===== config.mk =====
export PLATFORM = ihp-sg13g2
export DESIGN_NAME = match_ctrl
export DESIGN_NICKNAME = d
export VERILOG_FILES = /design/src/rtl/match_pkg.sv /design/src/rtl/score_counter.sv /design/src/rtl/match_ctrl.sv
export SDC_FILE = /design/constraint.sdc
export NUM_CORES = 1
export LEC_CHECK = 0
export ABC_AREA = 0
export BUFFER_PORTS_ARGS = -buffer_cell sg13g2_buf_2
export CELL_PAD_IN_SITES_DETAIL_PLACEMENT = 2
export CELL_PAD_IN_SITES_GLOBAL_PLACEMENT = 2
export CORE_MARGIN = 25
export CORE_UTILIZATION = 25
export CTS_CLUSTER_SIZE = 5
export DETAILED_ROUTE_END_ITERATION = 8
export GPL_TIMING_DRIVEN = 0
export PLACE_DENSITY_LB_ADDON = 0.1
export SYNTH_ARGS = -nofsm -noshare
export SYNTH_HDL_FRONTEND = slang
export SYNTH_HIERARCHICAL = 1
export SYNTH_SLANG_ARGS = --single-unit

===== constraint.sdc =====
create_clock -name clk_game -period 1.5 [get_ports clk_game]
set_input_delay 0.075 -clock clk_game [delete_from_list [all_inputs] [get_ports clk_game]]
set_output_delay 0.075 -clock clk_game [all_outputs]
set_load 0.005 [all_outputs]

===== src/rtl/match_pkg.sv =====
// match_pkg -- shared types for the match controller.
//   state_t   : match FSM states (PLAY, HOLD, RESTART, OVER)
//   WIN_*     : two-bit side codes used for round and match winners
package match_pkg;

    typedef enum logic [1:0] {
        ST_PLAY    = 2'd0,
        ST_HOLD    = 2'd1,
        ST_RESTART = 2'd2,
        ST_OVER    = 2'd3
    } state_t;

    localparam logic [1:0] WIN_NONE  = 2'b00;
    localparam logic [1:0] WIN_LEFT  = 2'b01;
    localparam logic [1:0] WIN_RIGHT = 2'b10;

endpackage


===== src/rtl/score_counter.sv =====
// score_counter -- one player's score register.
//   clk_game  in  game clock
//   reset     in  synchronous active-high reset
//   clear     in  synchronous clear (new match)
//   inc       in  add one to the score
//   load      in  overwrite the score with load_val (takes priority over inc)
//   load_val  in  value for load
//   count     out current score
module score_counter #(
    parameter int SCORE_W = 4
) (
    input  logic               clk_game,
    input  logic               reset,
    input  logic               clear,
    input  logic               inc,
    input  logic               load,
    input  logic [SCORE_W-1:0] load_val,
    output logic [SCORE_W-1:0] count
);

    always_ff @(posedge clk_game) begin
        if (reset || clear)
            count <= '0;
        else if (load)
            count <= load_val;
        else if (inc)
            count <= count + 1'b1;
    end

endmodule


===== src/rtl/match_ctrl.sv =====
// match_ctrl -- match-level controller wrapped around a game core.
// Counts round wins per side, shows each round result for HOLDOFF cycles,
// restarts the core with a one-cycle soft_reset, and declares the match.
//
// Ports:
//   clk_game     in  game clock, all logic on posedge
//   reset        in  synchronous active-high reset
//   done         in  round finished (level from core; rising edge counts)
//   winner       in  round winner: 01 left, 10 right, 00/11 no score
//   in_pulse     in  raw player pulses {left, right}
//   new_match    in  start a new match (honoured only once the match is over)
//   in_gated     out player pulses forwarded to the core (only while playing)
//   soft_reset   out one-cycle core restart pulse
//   score_left   out left score
//   score_right  out right score
//   match_over   out match decided
//   match_winner out 01 left, 10 right, 00 undecided
//
// Build option: define MATCH_CTRL_WIN_BY_TWO_EN to require a two-point lead
// with deuce normalisation; otherwise first to WIN_SCORE wins.
module match_ctrl
    import match_pkg::*;
#(
    parameter int SCORE_W   = 4,
    parameter int WIN_SCORE = 7,
    parameter int HOLDOFF   = 1000,
    parameter int HOLD_W    = 16
) (
    input  logic               clk_game,
    input  logic               reset,
    input  logic               done,
    input  logic [1:0]         winner,
    input  logic [1:0]         in_pulse,
    input  logic               new_match,
    output logic [1:0]         in_gated,
    output logic               soft_reset,
    output logic [SCORE_W-1:0] score_left,
    output logic [SCORE_W-1:0] score_right,
    output logic               match_over,
    output logic [1:0]         match_winner
);

    localparam logic [SCORE_W-1:0] WIN_V     = SCORE_W'(WIN_SCORE);
    localparam logic [HOLD_W-1:0]  HOLD_LAST = HOLD_W'(HOLDOFF - 1);

    state_t state, state_nxt;

    logic               done_q;
    logic               round_end;
    logic               inc_left, inc_right;
    logic [SCORE_W-1:0] nxt_left, nxt_right;
    logic               left_met, right_met, match_met;
    logic               norm_load;
    logic [SCORE_W-1:0] norm_val;
    logic               match_clear;
    logic [HOLD_W-1:0]  hold_cnt;
    logic               hold_done;

    // done_q follows done in every state, so a done level held across
    // RESTART stays masked until it falls.
    always_ff @(posedge clk_game) begin
        if (reset)
            done_q <= 1'b0;
        else
            done_q <= done;
    end

    assign round_end = done & ~done_q & (state == ST_PLAY);
    assign inc_left  = round_end & (winner == WIN_LEFT);
    assign inc_right = round_end & (winner == WIN_RIGHT);

    // Scores as they will be after this edge; the match rule looks ahead so
    // the FSM can go straight to OVER on the deciding round.
    assign nxt_left  = score_left  + {{(SCORE_W-1){1'b0}}, inc_left};
    assign nxt_right = score_right + {{(SCORE_W-1){1'b0}}, inc_right};

`ifdef MATCH_CTRL_WIN_BY_TWO_EN
    // Difference only taken when the leader is strictly ahead, so no wrap.
    assign left_met  = (nxt_left  >= WIN_V) && (nxt_left  > nxt_right) &&
                       ((nxt_left  - nxt_right) >= SCORE_W'(2));
    assign right_met = (nxt_right >= WIN_V) && (nxt_right > nxt_left) &&
                       ((nxt_right - nxt_left)  >= SCORE_W'(2));
    // Tied at or past WIN_SCORE: fold back to WIN_SCORE-1 each, which keeps
    // both scores within WIN_SCORE+1.
    assign norm_load = round_end && (nxt_left == nxt_right) && (nxt_left >= WIN_V);
    assign norm_val  = WIN_V - 1'b1;
`else
    assign left_met  = (nxt_left  == WIN_V);
    assign right_met = (nxt_right == WIN_V);
    assign norm_load = 1'b0;
    assign norm_val  = '0;
`endif

    assign match_met   = round_end & (left_met | right_met);
    assign match_clear = (state == ST_OVER) & new_match;

    score_counter #(.SCORE_W(SCORE_W)) u_score_left (
        .clk_game (clk_game),
        .reset    (reset),
        .clear    (match_clear),
        .inc      (inc_left),
        .load     (norm_load),
        .load_val (norm_val),
        .count    (score_left)
    );

    score_counter #(.SCORE_W(SCORE_W)) u_score_right (
        .clk_game (clk_game),
        .reset    (reset),
        .clear    (match_clear),
        .inc      (inc_right),
        .load     (norm_load),
        .load_val (norm_val),
        .count    (score_right)
    );

    // Holdoff counter: zeroed on the round-end edge, counts while in HOLD.
    always_ff @(posedge clk_game) begin
        if (reset || round_end)
            hold_cnt <= '0;
        else if (state == ST_HOLD)
            hold_cnt <= hold_cnt + 1'b1;
    end

    assign hold_done = (hold_cnt == HOLD_LAST);

    always_ff @(posedge clk_game) begin
        if (reset || match_clear)
            match_winner <= WIN_NONE;
        else if (match_met)
            match_winner <= left_met ? WIN_LEFT : WIN_RIGHT;
    end

    // FSM: state register
    always_ff @(posedge clk_game) begin
        if (reset)
            state <= ST_PLAY;
        else
            state <= state_nxt;
    end

    // FSM: next state
    always_comb begin
        state_nxt = state;
        case (state)
            ST_PLAY:    if (round_end) state_nxt = match_met ? ST_OVER : ST_HOLD;
            ST_HOLD:    if (hold_done) state_nxt = ST_RESTART;
            ST_RESTART: state_nxt = ST_PLAY;
            ST_OVER:    if (new_match) state_nxt = ST_RESTART;
            default:    state_nxt = ST_PLAY;
        endcase
    end

    // FSM: outputs
    always_comb begin
        in_gated   = 2'b00;
        soft_reset = 1'b0;
        match_over = 1'b0;
        case (state)
            ST_PLAY:    in_gated   = in_pulse;
            ST_RESTART: soft_reset = 1'b1;
            ST_OVER:    match_over = 1'b1;
            default:    ;
        endcase
    end

endmodule


===== ihp-sg13g2_excerpts/config.mk =====
# Some lines of ihp-sg13g2/config.mk
# A value set with ?= is a default, which the design's own settings replace.
export DONT_USE_CELLS += \
sg13g2_lgcp_1 \
sg13g2_sighold \
sg13g2_slgcp_1 \
sg13g2_dfrbp_2
export MIN_ROUTING_LAYER    ?= Metal2
export MAX_ROUTING_LAYER    ?= Metal5

===== ihp-sg13g2_excerpts/tech.lef =====
# Some lines of ihp-sg13g2/lef/sg13g2_tech.lef
LAYER Metal1
  TYPE ROUTING ;
  DIRECTION HORIZONTAL ;
  PITCH 0.42 ;
  WIDTH 0.16 ;
END Metal1
LAYER Metal2
  TYPE ROUTING ;
  DIRECTION VERTICAL ;
  PITCH 0.48 ;
  WIDTH 0.20 ;
END Metal2
LAYER Metal3
  TYPE ROUTING ;
  DIRECTION HORIZONTAL ;
  PITCH 0.42 ;
  WIDTH 0.20 ;
END Metal3
LAYER Metal4
  TYPE ROUTING ;
  DIRECTION VERTICAL ;
  PITCH 0.48 ;
  WIDTH 0.20 ;
END Metal4
LAYER Metal5
  TYPE ROUTING ;
  DIRECTION HORIZONTAL ;
  PITCH 0.42 ;
  WIDTH 0.20 ;
END Metal5
# Some lines of ihp-sg13g2/lef/sg13g2_stdcell.lef
SITE CoreSite
  CLASS CORE ;
  SIZE 0.48 BY 3.78 ;
END CoreSite

===== ihp-sg13g2_excerpts/setRC.tcl =====
# Some lines of ihp-sg13g2/setRC.tcl
# Resistance in kohm and capacitance in pF, per um of wire. Final timing uses extracted values instead.
set_layer_rc -layer Metal2 -resistance 2.53519E-03 -capacitance 1.69121E-04
set_layer_rc -layer Metal3 -resistance 1.54329E-03 -capacitance 1.82832E-04
set_layer_rc -layer Metal4 -resistance 6.31424E-04 -capacitance 1.66454E-04
set_layer_rc -layer Metal5 -resistance 6.84051E-04 -capacitance 8.57431E-05
set_wire_rc -signal -resistance 2.07259E-03 -capacitance 1.73072E-04
set_wire_rc -clock -resistance 2.48603E-03 -capacitance 1.44812E-04

===== ihp-sg13g2_excerpts/cells.lib =====
/* Excerpt of the cell library that the flow read, with its values unchanged. It holds, for a
   selection of cell families, the type with the most total area after synthesis of run 1. It also
   covers part of the worst setup path after synthesis of run 1. Delay tables are given for some
   arcs of that path, cut to the rows and columns near its slews and loads. Where several tables fit
   an arc's edges, the slowest sets its delay; tables that set no delay on this path are left out.
   Everything else is left out. */
/* ihp-sg13g2/lib/sg13g2_stdcell_typ_1p20V_25C.lib */
library (sg13g2_stdcell_typ_1p20V_25C) {
  delay_model : table_lookup;
  capacitive_load_unit (1,pf);
  leakage_power_unit : "1pW";
  time_unit : "1ns";
  voltage_unit : "1V";
  nom_temperature : 25;
  nom_voltage : 1.2;
  operating_conditions (sg13g2_stdcell_typ_1p20V_25C) {
    process : 1;
    temperature : 25;
    voltage : 1.2;
  }
  lu_table_template (TIMING_DELAY_7x7ds1) {
    variable_1 : input_net_transition;
    variable_2 : total_output_net_capacitance;
  }
  cell (sg13g2_a21oi_1) {
    area : 9.072;
    cell_leakage_power : 114.477;
    pin (Y) {
      direction : "output";
      function : "!((A1*A2)+B1)";
    }
    pin (A1) {
      direction : "input";
      capacitance : 0.00301392;
    }
    pin (A2) {
      direction : "input";
      capacitance : 0.00304949;
    }
    pin (B1) {
      direction : "input";
      capacitance : 0.00287829;
    }
  }
  cell (sg13g2_buf_4) {
    area : 14.5152;
    pin (X) {
      direction : "output";
      function : "A";
      timing () {
        related_pin : "A";
        timing_sense : positive_unate;
        timing_type : combinational;
        cell_fall (TIMING_DELAY_7x7ds1) {
          index_1 ("0.0186, 0.0966");
          index_2 ("0.001, 0.0936");
          values ( \
            "0.0624446, 0.126646", \
            "0.0998451, 0.165055" \
          );
        }
      }
    }
    pin (A) {
      direction : "input";
      capacitance : 0.00370215;
    }
  }
  cell (sg13g2_dfrbpq_1) {
    area : 48.9888;
    cell_leakage_power : 510.516;
    pin (Q) {
      direction : "output";
      function : "IQ";
      timing () {
        related_pin : "CLK";
        timing_sense : non_unate;
        timing_type : rising_edge;
        cell_rise (TIMING_DELAY_7x7ds1) {
          index_1 ("0.0186, 0.0966");
          index_2 ("0.001, 0.0234, 0.039");
          values ( \
            "0.156312, 0.221556, 0.264872", \
            "0.193883, 0.259702, 0.303134" \
          );
        }
      }
    }
    pin (CLK) {
      direction : "input";
      capacitance : 0.00276968;
    }
    pin (D) {
      direction : "input";
      capacitance : 0.00141962;
    }
    pin (RESET_B) {
      direction : "input";
      capacitance : 0.00508666;
    }
    ff (IQ,IQN) {
      clear : "RESET_B'";
      clocked_on : "CLK";
      next_state : "D";
    }
  }
  cell (sg13g2_mux2_1) {
    area : 18.144;
    pin (X) {
      direction : "output";
      function : "(!S*A0)+(S*A1)";
      timing () {
        related_pin : "S";
        timing_sense : negative_unate;
        timing_type : combinational;
        when : "(A0 * !A1)";
        cell_fall (TIMING_DELAY_7x7ds1) {
          index_1 ("0.0186, 0.0966, 0.174, 0.3294");
          index_2 ("0.001, 0.0234");
          values ( \
            "0.138607, 0.204684", \
            "0.171992, 0.237997", \
            "0.193266, 0.259153", \
            "0.223782, 0.289763" \
          );
        }
      }
    }
    pin (A0) {
      direction : "input";
      capacitance : 0.00278055;
    }
    pin (A1) {
      direction : "input";
      capacitance : 0.00288461;
    }
    pin (S) {
      direction : "input";
      capacitance : 0.00505031;
    }
  }
  cell (sg13g2_nand3b_1) {
    area : 12.7008;
    pin (Y) {
      direction : "output";
      function : "!(!A_N*B*C)";
      timing () {
        related_pin : "C";
        timing_sense : negative_unate;
        timing_type : combinational;
        cell_fall (TIMING_DELAY_7x7ds1) {
          index_1 ("0.0966, 0.174");
          index_2 ("0.001, 0.0234");
          values ( \
            "0.0852217, 0.226951", \
            "0.10193, 0.253028" \
          );
        }
      }
    }
    pin (A_N) {
      direction : "input";
      capacitance : 0.00222256;
    }
    pin (B) {
      direction : "input";
      capacitance : 0.00297309;
    }
    pin (C) {
      direction : "input";
      capacitance : 0.00298984;
    }
  }
  cell (sg13g2_nor2_1) {
    area : 7.2576;
    cell_leakage_power : 82.9235;
    pin (Y) {
      direction : "output";
      function : "!(A+B)";
    }
    pin (A) {
      direction : "input";
      capacitance : 0.00304068;
    }
    pin (B) {
      direction : "input";
      capacitance : 0.00291906;
    }
  }
  cell (sg13g2_nor3_1) {
    area : 9.072;
    pin (Y) {
      direction : "output";
      function : "!(A+B+C)";
      timing () {
        related_pin : "A";
        timing_sense : negative_unate;
        timing_type : combinational;
        cell_rise (TIMING_DELAY_7x7ds1) {
          index_1 ("0.0186, 0.0966");
          index_2 ("0.001, 0.0234");
          values ( \
            "0.0767666, 0.275602", \
            "0.10234, 0.302984" \
          );
        }
      }
    }
    pin (A) {
      direction : "input";
      capacitance : 0.00301098;
    }
    pin (B) {
      direction : "input";
      capacitance : 0.00302226;
    }
    pin (C) {
      direction : "input";
      capacitance : 0.00289876;
    }
  }
  cell (sg13g2_o21ai_1) {
    area : 9.072;
    cell_leakage_power : 126.64;
    pin (Y) {
      direction : "output";
      function : "!((A1+A2)*B1)";
    }
    pin (A1) {
      direction : "input";
      capacitance : 0.00337155;
    }
    pin (A2) {
      direction : "input";
      capacitance : 0.0033406;
    }
    pin (B1) {
      direction : "input";
      capacitance : 0.00320963;
    }
  }
  cell (sg13g2_or3_1) {
    area : 12.7008;
    pin (X) {
      direction : "output";
      function : "(A+B+C)";
      timing () {
        related_pin : "B";
        timing_sense : positive_unate;
        timing_type : combinational;
        cell_fall (TIMING_DELAY_7x7ds1) {
          index_1 ("0.0186, 0.0966");
          index_2 ("0.001, 0.0234");
          values ( \
            "0.128107, 0.203094", \
            "0.156272, 0.231527" \
          );
        }
      }
    }
    pin (A) {
      direction : "input";
      capacitance : 0.00259423;
    }
    pin (B) {
      direction : "input";
      capacitance : 0.00252763;
    }
    pin (C) {
      direction : "input";
      capacitance : 0.00240308;
    }
  }
  cell (sg13g2_xnor2_1) {
    area : 14.5152;
    cell_leakage_power : 194.767;
    pin (Y) {
      direction : "output";
      function : "!(A^B)";
    }
    pin (A) {
      direction : "input";
      capacitance : 0.00562179;
    }
    pin (B) {
      direction : "input";
      capacitance : 0.00508831;
    }
  }
}

**After elaboration in Yosys (flattened, before gate mapping)**

Index checks and enable logic that the tools add are counted.
W data, S select, Z words.

- RAM bits: 0
- Input port bits: 8
- Word-level logic and storage cells: 43
- Memory bits (read-only): 0
- Register bits: 29
- Memories: 0
- Output and inout port bits: 14
- Bits in latches: 0

- Muxes and demuxes: 9
- Add/sub/neg operators: 5
- Eq/ne operators: 11
- Multiply operators: 0
- Reduce and logical (&&, ||, !) cells: 4
- Bitwise gates (word level): 8
- Magnitude comparators: 0
- Shift-type cells: 0
- Div/mod/pow operators: 0

Operators with widths:

| cell | number |
|---|---|
| $add A16 B1 Y16 const B | 1 |
| $eq A16 B10 Y1 const B | 1 |
| $mux W2 | 6 |
| $add A4 B1 Y4 | 2 |
| $add A4 B1 Y4 const B | 2 |
| $eq A4 B3 Y1 const B | 2 |
| $pmux W2 S4 | 1 |
| $and A1 B1 Y1 | 6 |
| $eq A2 B2 Y1 const B | 3 |
| $ne A2 B2 Y1 const B | 3 |
| $eq A2 B1 Y1 const B | 2 |
| $reduce_and A3 Y1 | 1 |
| $logic_not A2 Y1 | 1 |
| $logic_or A1 B1 Y1 | 2 |
| $mux W1 | 2 |
| $not A1 Y1 | 1 |
| $or A1 B1 Y1 | 1 |

**Depth between registers and ports, before layout**

Gate-level depths: netlist of run 1.

- Depth after elaboration: 11
- Mapped depth: 6
- Mapped depth without buffers: 6

**Cells and area by module**

Netlist of run 1, hierarchy kept.

Modules (own cells, without submodules):

| module | times used | cells an instance | sequential area each (µm²) | area an instance (µm²) |
|---|---|---|---|---|
| match_ctrl | 1 | 142 | 1028.8 | 2242.5 |
| score_counter | 2 | 23 | 196.0 | 381.0 |

**Worst setup path after synthesis of run 1**

Ideal clock, no wire load.

- Kind: register to register
- Start: register state[0]
- End: register hold_cnt[15]
- Stages on the path, launching flop included: 7
- Library setup time: 0.122 ns
- Arrival time: 0.932 ns
- Buffers on the path: 2
- Clock period less this slack: 1.054 ns
- Setup slack: 0.446 ns
- Required time: 1.378 ns
- Cell sequence: dfrbpq_1 -> nand3b_1 -> buf_4 -> or3_1 -> buf_4 -> nor3_1 -> mux2_1

- Word-level cells in the longest chain between the ends: 3
- Elaborated cells between the ends (all ways): 4
- Those cells by class: eq/ne (1); bitwise (1); reduce/logical (2)

Ends and longest elaborated chain:

| what | line | RTL |
|---|---|---|
| start, declared | match_ctrl.sv:46 | `state_t state, state_nxt;` |
| start signal, assigned | match_ctrl.sv:139 | `state <= state_nxt;` |
| $logic_not A2 Y1 | match_ctrl.sv:68 | `assign round_end = done & ~done_q & (state == ST_PLAY);` |
| $and A1 B1 Y1 | match_ctrl.sv:68 |  |
| $logic_or A1 B1 Y1 | match_ctrl.sv:119 | `if (reset \|\| round_end)` |
| end signal, assigned | match_ctrl.sv:122 | `hold_cnt <= hold_cnt + 1'b1;` |
| end, declared | match_ctrl.sv:56 | `logic [HOLD_W-1:0] hold_cnt;` |

Several ways; a longest one is shown, not always the timed one.
A chain may end at the register's enable or synchronous reset.

**Worst setup path after layout of run 1**

- Start: register state[0]
- End: register u_score_right.count[3]

- Word-level cells in the longest chain between the ends: 3
- Elaborated cells between the ends (all ways): 6
- Those cells by class: eq/ne (1); bitwise (3); reduce/logical (2)

Ends and longest elaborated chain:

| what | line | RTL |
|---|---|---|
| $logic_not A2 Y1 | match_ctrl.sv:68 |  |
| $and A1 B1 Y1 | match_ctrl.sv:68 |  |
| $and A1 B1 Y1 | match_ctrl.sv:70 | `assign inc_right = round_end & (winner == WIN_RIGHT);` |
| named net inc_right | match_ctrl.sv:50 | `logic inc_left, inc_right;` |
| end signal, assigned | score_counter.sv:25 | `count <= load_val;` |
| end signal, assigned | score_counter.sv:27 | `count <= count + 1'b1;` |
| end, declared | score_counter.sv:18 | `output logic [SCORE_W-1:0] count` |

The timed path passes the listed nets, and every way through them passes these cells.

**The excerpt's cells in the synthesized netlist of run 1**

Instances and area:

| cell | number | area (µm²) |
|---|---|---|
| dfrbpq_1 | 29 | 1420.7 |
| a21oi_1 | 15 | 136.1 |
| o21ai_1 | 15 | 136.1 |
| nor2_1 | 18 | 130.6 |
| xnor2_1 | 9 | 130.6 |
| mux2_1 | 3 | 54.4 |
| or3_1 | 4 | 50.8 |
| buf_4 | 3 | 43.5 |
| nand3b_1 | 3 | 38.1 |
| nor3_1 | 4 | 36.3 |
| types not in the excerpt (21) | 85 | 827.3 |
| all cells | 188 | 3004.6 |

**Slew, load and delay along the worst setup path after synthesis of run 1**

Ideal clock, no wire load.

- Kind: register to register
- Launch clock arrival: 0.0000 ns

Arcs:

| cell | timing arc | transitions | input slew (ns) | load capacitance (pF) | arc delay (ns) | output arrival (ns) |
|---|---|---|---|---|---|---|
| dfrbpq_1 | CLK to Q | rise to rise | 0.0000 | 0.0222 | 0.2090 | 0.2090 |
| nand3b_1 | C to Y | rise to fall | 0.0986 | 0.0036 | 0.1018 | 0.3108 |
| buf_4 | A to X | fall to fall | 0.0618 | 0.0190 | 0.0957 | 0.4066 |
| or3_1 | B to X | fall to fall | 0.0308 | 0.0036 | 0.1410 | 0.5476 |
| buf_4 | A to X | fall to fall | 0.0370 | 0.0241 | 0.0873 | 0.6349 |
| nor3_1 | A to Y | fall to rise | 0.0337 | 0.0051 | 0.1182 | 0.7530 |
| mux2_1 | S to X | rise to fall | 0.1165 | 0.0014 | 0.1787 | 0.9318 |

- Arrival time: 0.9318 ns
- Required time: 1.3783 ns
- Setup slack: 0.4465 ns

==> out/metrics.cfg, run 1 <==
[yosys]
synthCells = 188
synthesis.area_per_instance_um2 = 16.0
synth_top_area_cell = dfrbpq_1
synth_warn = 5
share_of_synthesized_area_occupied_by_flip_flops_and_latches_pct = 47.3
netlist_top_cells_area = dfrbpq_1 47%, a21oi_1 4.5%, o21ai_1 4.5%, nor2_1 4.3%, xnor2_1 4.3%
netlist_area_um2 = 3000
ys.flop_type = dfrbpq_1
synth_seq_cells = 29
yosys.area.top_type_share_pct = 47.3
synth.distinct_cells = 31

[layout]
design.final.nets = 271
drive_gt1_share_pct = 14.4
areaGrowthSynthToFinish_pct = 22.3
antennaDiodeCount = 0
final_design_area_no_fill_um2 = 3680
core_occupancy_in_the_finished_layout_pct = 31.9

[placement]
io_buffer_count = 21
post_dp_cell_area_um2 = 3490
post-dp-hpwl_mm = 4.70
gpl.final_weighted_congestion = 0.489

[sta]
final.min_clock_period_ns = 1.24
clock.fmax_ghz = 0.806
fin_tns_setup_ns = 0
rsz0062_at_grt = false
timing.clock.skew_ns = 0.00466
worst_slew_pin_slew_ns = 0.279
timing.slew.headroom_pct = 88.9
setup_viol_count_final = 0
post_route_fraction_of_the_period_consumed_by_the_critical_path_pct = 82.7
maxSlewViolCount = 0
final_worst_hold_slack_ns = 0.101
hold_viol_final = 0
fanout_violations = 0

[die]
start_util_pct = 26.1
io_pins = 22
fp.dieArea_um2 = 25500
fp-row-count = 28
chipHeight_um = 160
fp.coreArea_um2 = 11500
nWellTaps = 0
chipWidth_um = 160

[power]
pwr_density_cell_nw_per_um2 = 443
vdd_ir_drop_max_uv = 4310
power.static_leakage_nw = 488
totalPowerFinal_w = 0.00163

[outcome]
status = finished, final reports clean

[clocking]
buffer_count_from_post_cts_setup_fixing = 0
cts_htree_levels = 3
cts-root-to-sink-buffers = 2
cts_made_buffers = 9
cts_tree = done
cts_sinks = 29
cts_root_buffer = buf_4
worst_setup_hold_path_clk_slew_ns = 0.04
insertion_delay_ns = 0.22

[grt]
grt_start_max_net_pins = 9
global_route.overflow_total = 0
grt_pass1_vias = 1585
grt_pass1_wl_mm = 9.86
antenna_found_initial = 0
grt_total_usage_pct = 3.51

[flow_run]
drv_cap = 0

[drt]
antenna_left = 0
detail_route.first_pass.iterations = 3
via_count = 1402
routedWlPerCell_um = 23.1
drt-total-wl_mm = 6.09
drt-vias-per-instance = 5.31
drt_iter0_drc = 46
drc_errors = 0

[setup_path]
worstPathMaxFanout = 8
crit_path_end_kind = register
cp.required_ns = 1.60
r2r_start = state[0]
worstSetupPathType = reg -> reg
cp.arrival_ns = 1.34
critical-path-top-delay-family = simple AND/OR/NAND/NOR gates
crit_path_cell_trace = nor2_2 > nand2_1 > nor2_1 > nand4_1 > xor2_1 > a21oi_1
crit_buf_inv = 0
critical_path.startpoint_type = register
peak_per_stage_delay_on_the_critical_path_ns = 0.25
rr_endpoint = u_score_right/count[3]
cp_slowest_cell = dfrbpq_1
reg2regPathDepth = 6
rrSetupSlack_ns = 0.26

[hold_path]
worst_hold_path.num_cells = 3
min-delay-path-class = in -> reg
holdCritStartpoint = reset
worstHoldEndpoint = u_score_right/count[0]

cells in the mapped netlist, types with 2 or more instances:
library cell,number
o21ai_1,15
dfrbpq_1,29
a21oi_1,15
tiehi,3
nor2_1,18
xnor2_1,9
inv_1,10
or4_1,3
mux2_1,3
and3_1,2
a21o_1,3
nand4_1,4
and2_1,10
nor3_1,4
a221oi_1,2
or3_1,4
nand3b_1,3
nand2b_1,5
nor4_1,5
xor2_1,8
nor2b_1,4
nand3_1,6
buf_4,3
nand2_1,12
a22oi_1,2
report_power, final:
group	internal (W)	switching, W
combinational	0.0000498	0.0000638
clock	0.000225	0.000202
sequential	0.00107	0.0000180
total	0.00134	0.000284
what timing repair did:
action                                 4_1_cts  5_1_grt
endpoints found under the hold margin        0        2
setup endpoints to repair                    0        2
hold buffers                                 0        2
resized for setup                            0        1
flip-flops by register name, indices dropped and copies added (netlist names):
| name | cells |
|---|---|
| u_score_left/count | 4 |
| u_score_right/count | 4 |
| state | 2 |
| hold_cnt | 16 |
| match_winner | 2 |
| done_q | 1 |
layout by cell type, fill, tap and decap left out, drive strengths merged:
master       count
nand3b           3
and4             1
inv             13
buf             37
nor4             5
mux2             3
nor2            18
dlygate4sd3      2
nand4            4
nor2b            4
or3              5
and2            10
tielo           14
tiehi           29
nand3            6
nand2b           5
a221oi           2
a22oi            2
dfrbpq          29
o21ai           15
or4              3
or2              1
a21o             3
xor2             8
xnor2            9
nor3             4
and3             2
nand2           12
a21oi           15
logic make-up after synthesis:
family	share of synthesized area (%)
AOI/OAI and AO/OA	12.0
and+or+nand+nor	25.9
muxes	1.81
buffers and inverters	3.80
xor gates and xnor gates	8.21
other	0.966
DFF	47.3
metrics by stage:
stage / instances / worst slack [ns]
3_3_place_gp: 248 / 0.168
3_5_place_dp: 250 / 0.152
6_report: 264 / 0.260
2_1_floorplan: 227 / 0.446
4_1_cts: 262 / 0.121
5_1_grt: 264 / 0.0789
final cells by class:
class / instances / area [µm²]
Sequential cell: 29 / 1420
Fill cell: 851 / 7860
Clock buffer: 9 / 131
Buffer: 5 / 59.9
Multi-Input combinational cell: 140 / 1440
Tie cell: 43 / 312
Clock inverter: 3 / 16.3
Inverter: 10 / 54.4
Timing Repair Buffer: 25 / 238
tightest hold or removal path, cell delays in order:
cell and delay (ns):
buf_2 0.06, nor2_1 0.08, and2_1 0.08
layer usage:
metal	GRT usage (%)	vias to the layer above	routed length (µm)	share of wire, %
Metal1	-	784	-	-
Metal3	5.92	2	2910	48
Metal4	0	0	8	0.13
Metal2	8.38	616	3170	52
Metal5	0	-	0	0
how the worst max path moves through the flow:
stage             start                      to  slack, ns  cells after the start
2_1_floorplan  state[0]            hold_cnt[15]       0.45                      6
3_3_place_gp   state[0]  u_score_right/count[3]       0.17                      6
3_5_place_dp   state[0]             hold_cnt[2]       0.15                      6
4_1_cts        state[0]  u_score_right/count[3]       0.12                      6
5_1_grt        state[0]  u_score_right/count[3]       0.08                      6
6_report       state[0]  u_score_right/count[3]       0.26                      6
Power figures use the tool's default switching activity.
==> inputs of run 2 (changes only) <==
==> constraint.sdc (replaced) <==
create_clock -name clk_game -period 1 [get_ports clk_game]
set_input_delay 0.05 -clock clk_game [delete_from_list [all_inputs] [get_ports clk_game]]
set_output_delay 0.05 -clock clk_game [all_outputs]
set_load 0.005 [all_outputs]
==> run 2 against run 1 <==
  * Largest cell class unchanged
  * Combinational power grew 85%
  * Worst setup slack lost 0.31 ns
  * The run now ends with negative setup slack unresolved
  * Hold slack got worse by 0.059 ns
  * Fmax is 18% higher
  * Cell area is 9.6% higher
  * Sequential share of layout area decreased by 3.0 points
  * Non-clock buffer count is 31 higher
  * Clock power up 53%
==> out/metrics.cfg, run 2 (same netlist as run 1, synthesis figures left out) <==
[outcome]
status = finished, violations left
violations = negative setup slack

[clocking]
cts_root_buffer = buf_4
cts-root-to-sink-buffers = 2
cts_tree = done
insertion_delay_ns = 0.23
worst_setup_hold_path_clk_slew_ns = 0.04
cts_htree_levels = 3
cts_made_buffers = 9
cts_sinks = 29

[setup_path]
reg2regPathDepth = 6
critical_path.startpoint_type = register
crit_path_cell_trace = nand3b_1 > buf_4 > or4_1 > buf_8 > or3_2 > a21oi_2
r2r_start = state[1]
worstPathMaxFanout = 6
cp.required_ns = 1.11
crit_path_end_kind = register
rrSetupSlack_ns = -0.05
peak_per_stage_delay_on_the_critical_path_ns = 0.21
rr_endpoint = hold_cnt[9]
worstSetupPathType = reg -> reg
cp.arrival_ns = 1.16
cp_slowest_cell = or4_1

[grt]
grt_total_usage_pct = 3.74
antenna_found_initial = 0
grt_start_max_net_pins = 9
global_route.overflow_total = 0
grt_pass1_wl_mm = 10.5
grt_pass1_vias = 1607

[flow_run]
drv_cap = 0

[sta]
setup_viol_count_final = 7
post_route_fraction_of_the_period_consumed_by_the_critical_path_pct = 105
final.min_clock_period_ns = 1.05
clock.fmax_ghz = 0.948
rsz0062_at_grt = true
worst_slew_pin_slew_ns = 0.199
setup_ws_ns = -0.0547
maxSlewViolCount = 0
hold_viol_final = 0
timing.slew.headroom_pct = 92.1
timing.clock.skew_ns = 0.00418
fanout_violations = 0

[layout]
antennaDiodeCount = 0
reg_top3 = hold_cnt: 16 flops, u_score_left/count: 4 flops, u_score_right/count: 4 flops
layout.cells.most_common = buf_1
filler_cell_count = 818
most-common-layout-cells = 30 x buf_1, 29 x tiehi, 25 x buf_2
design.final.nets = 302
final_design_area_no_fill_um2 = 4030
max_flop_register = hold_cnt
drive_gt1_share_pct = 22.0
largest_register_ffs = 16
areaGrowthSynthToFinish_pct = 34.1

[drt]
highest_layer = Metal4
detail_route.first_pass.iterations = 4
wl_metal4_um = 28
drc_errors = 0
drt-total-wl_mm = 6.71
routedWlPerCell_um = 22.8
metal2Wirelength_mm = 3.80
via_count = 1509
antenna_left = 0
route.metal3.wl_mm = 2.88
drt-vias-per-instance = 5.12
drt_iter0_drc = 70

[power]
pwr_density_cell_nw_per_um2 = 620
power.static_leakage_nw = 475
vdd_ir_drop_max_uv = 2630
totalPowerFinal_w = 0.00250

[hold_path]
holdCritStartpoint = reset
worst_hold_path.num_cells = 3
min-delay-path-class = in -> reg
worstHoldEndpoint = u_score_right/count[0]

[die]
fp-row-count = 28
io_pins = 22
nWellTaps = 0
start_util_pct = 26.1
chipHeight_um = 160
chipWidth_um = 160
fp.coreArea_um2 = 11500
fp.dieArea_um2 = 25500

[placement]
post_dp_cell_area_um2 = 3520
io_buffer_count = 21
post-dp-hpwl_mm = 4.79
gpl.final_weighted_congestion = 0.503

[run 2: worst max path at each step]
stage | from | slack (ns) | end
detailed placement | done_q | -0.24 | hold_cnt[2]
CTS | state[1] | -0.07 | hold_cnt[9]
global placement | done_q | -0.22 | u_score_right/count[3]
floorplan | state[1] | -0.0001 | hold_cnt[15]
global route | state[1] | -0.14 | hold_cnt[9]
finish | state[1] | -0.05 | hold_cnt[9]
[run 2: critical path: cells and delay by family, from the launching register on]
family	cells	cell delay [ns]
simple gates	3	0.48
buf+inv	2	0.19
compound gates	1	0.06
flops	1	0.20
[run 2: layout make-up]
cell class	instances	area [µm²]	share of cell area, %
multi-input combinational	140	1530	37.9
inverter	10	54.4	1.35
timing repair buffer	57	483	12.0
clock inverter	3	16.3	0.405
sequential	29	1440	35.6
clock buffer	9	131	3.24
buffer	4	70.8	1.76
tie	43	312	7.75
[run 2: power by group]
part           total, W  switching [W]  internal (W)
clock          0.000652       0.000314      0.000337
combinational  0.000211       0.000115     0.0000956
sequential      0.00163      0.0000246       0.00161
total           0.00250       0.000454       0.00204
[run 2: repair_timing]
| action | 4_1_cts | 5_1_grt |
|---|---|---|
| resized for setup | 15 | 8 |
| pin swaps | 14 | 24 |
| cloned | 0 | 0 |
| setup buffers | 16 | 16 |
| endpoints found under the hold margin | 2 | 0 |
| hold buffers | 2 | 0 |
| setup endpoints to repair | 27 | 27 |
[run 2: metrics by stage]
step / cells / hold WS (ns) / TNS (ns) / setup slack, ns / util (%)
floorplan: 227 / 0.103 / -0.000117 / -0.000117 / -
global placement: 248 / 0.221 / -2.24 / -0.216 / 30.4
detailed placement: 250 / 0.228 / -3.66 / -0.241 / 30.6
CTS: 279 / 0.0721 / -0.283 / -0.0673 / 33.7
global route: 295 / 0.0405 / -1.95 / -0.135 / 34.9
finish: 295 / 0.0422 / -0.197 / -0.0547 / 34.9
[run 2: per-layer routing]
| layer | global-route usage (%) | vias to the layer above |
|---|---|---|
| Metal5 | 0 | - |
| Metal3 | 5.76 | 8 |
| Metal4 | 0 | 0 |
| Metal1 | - | 842 |
| Metal2 | 9.64 | 659 |
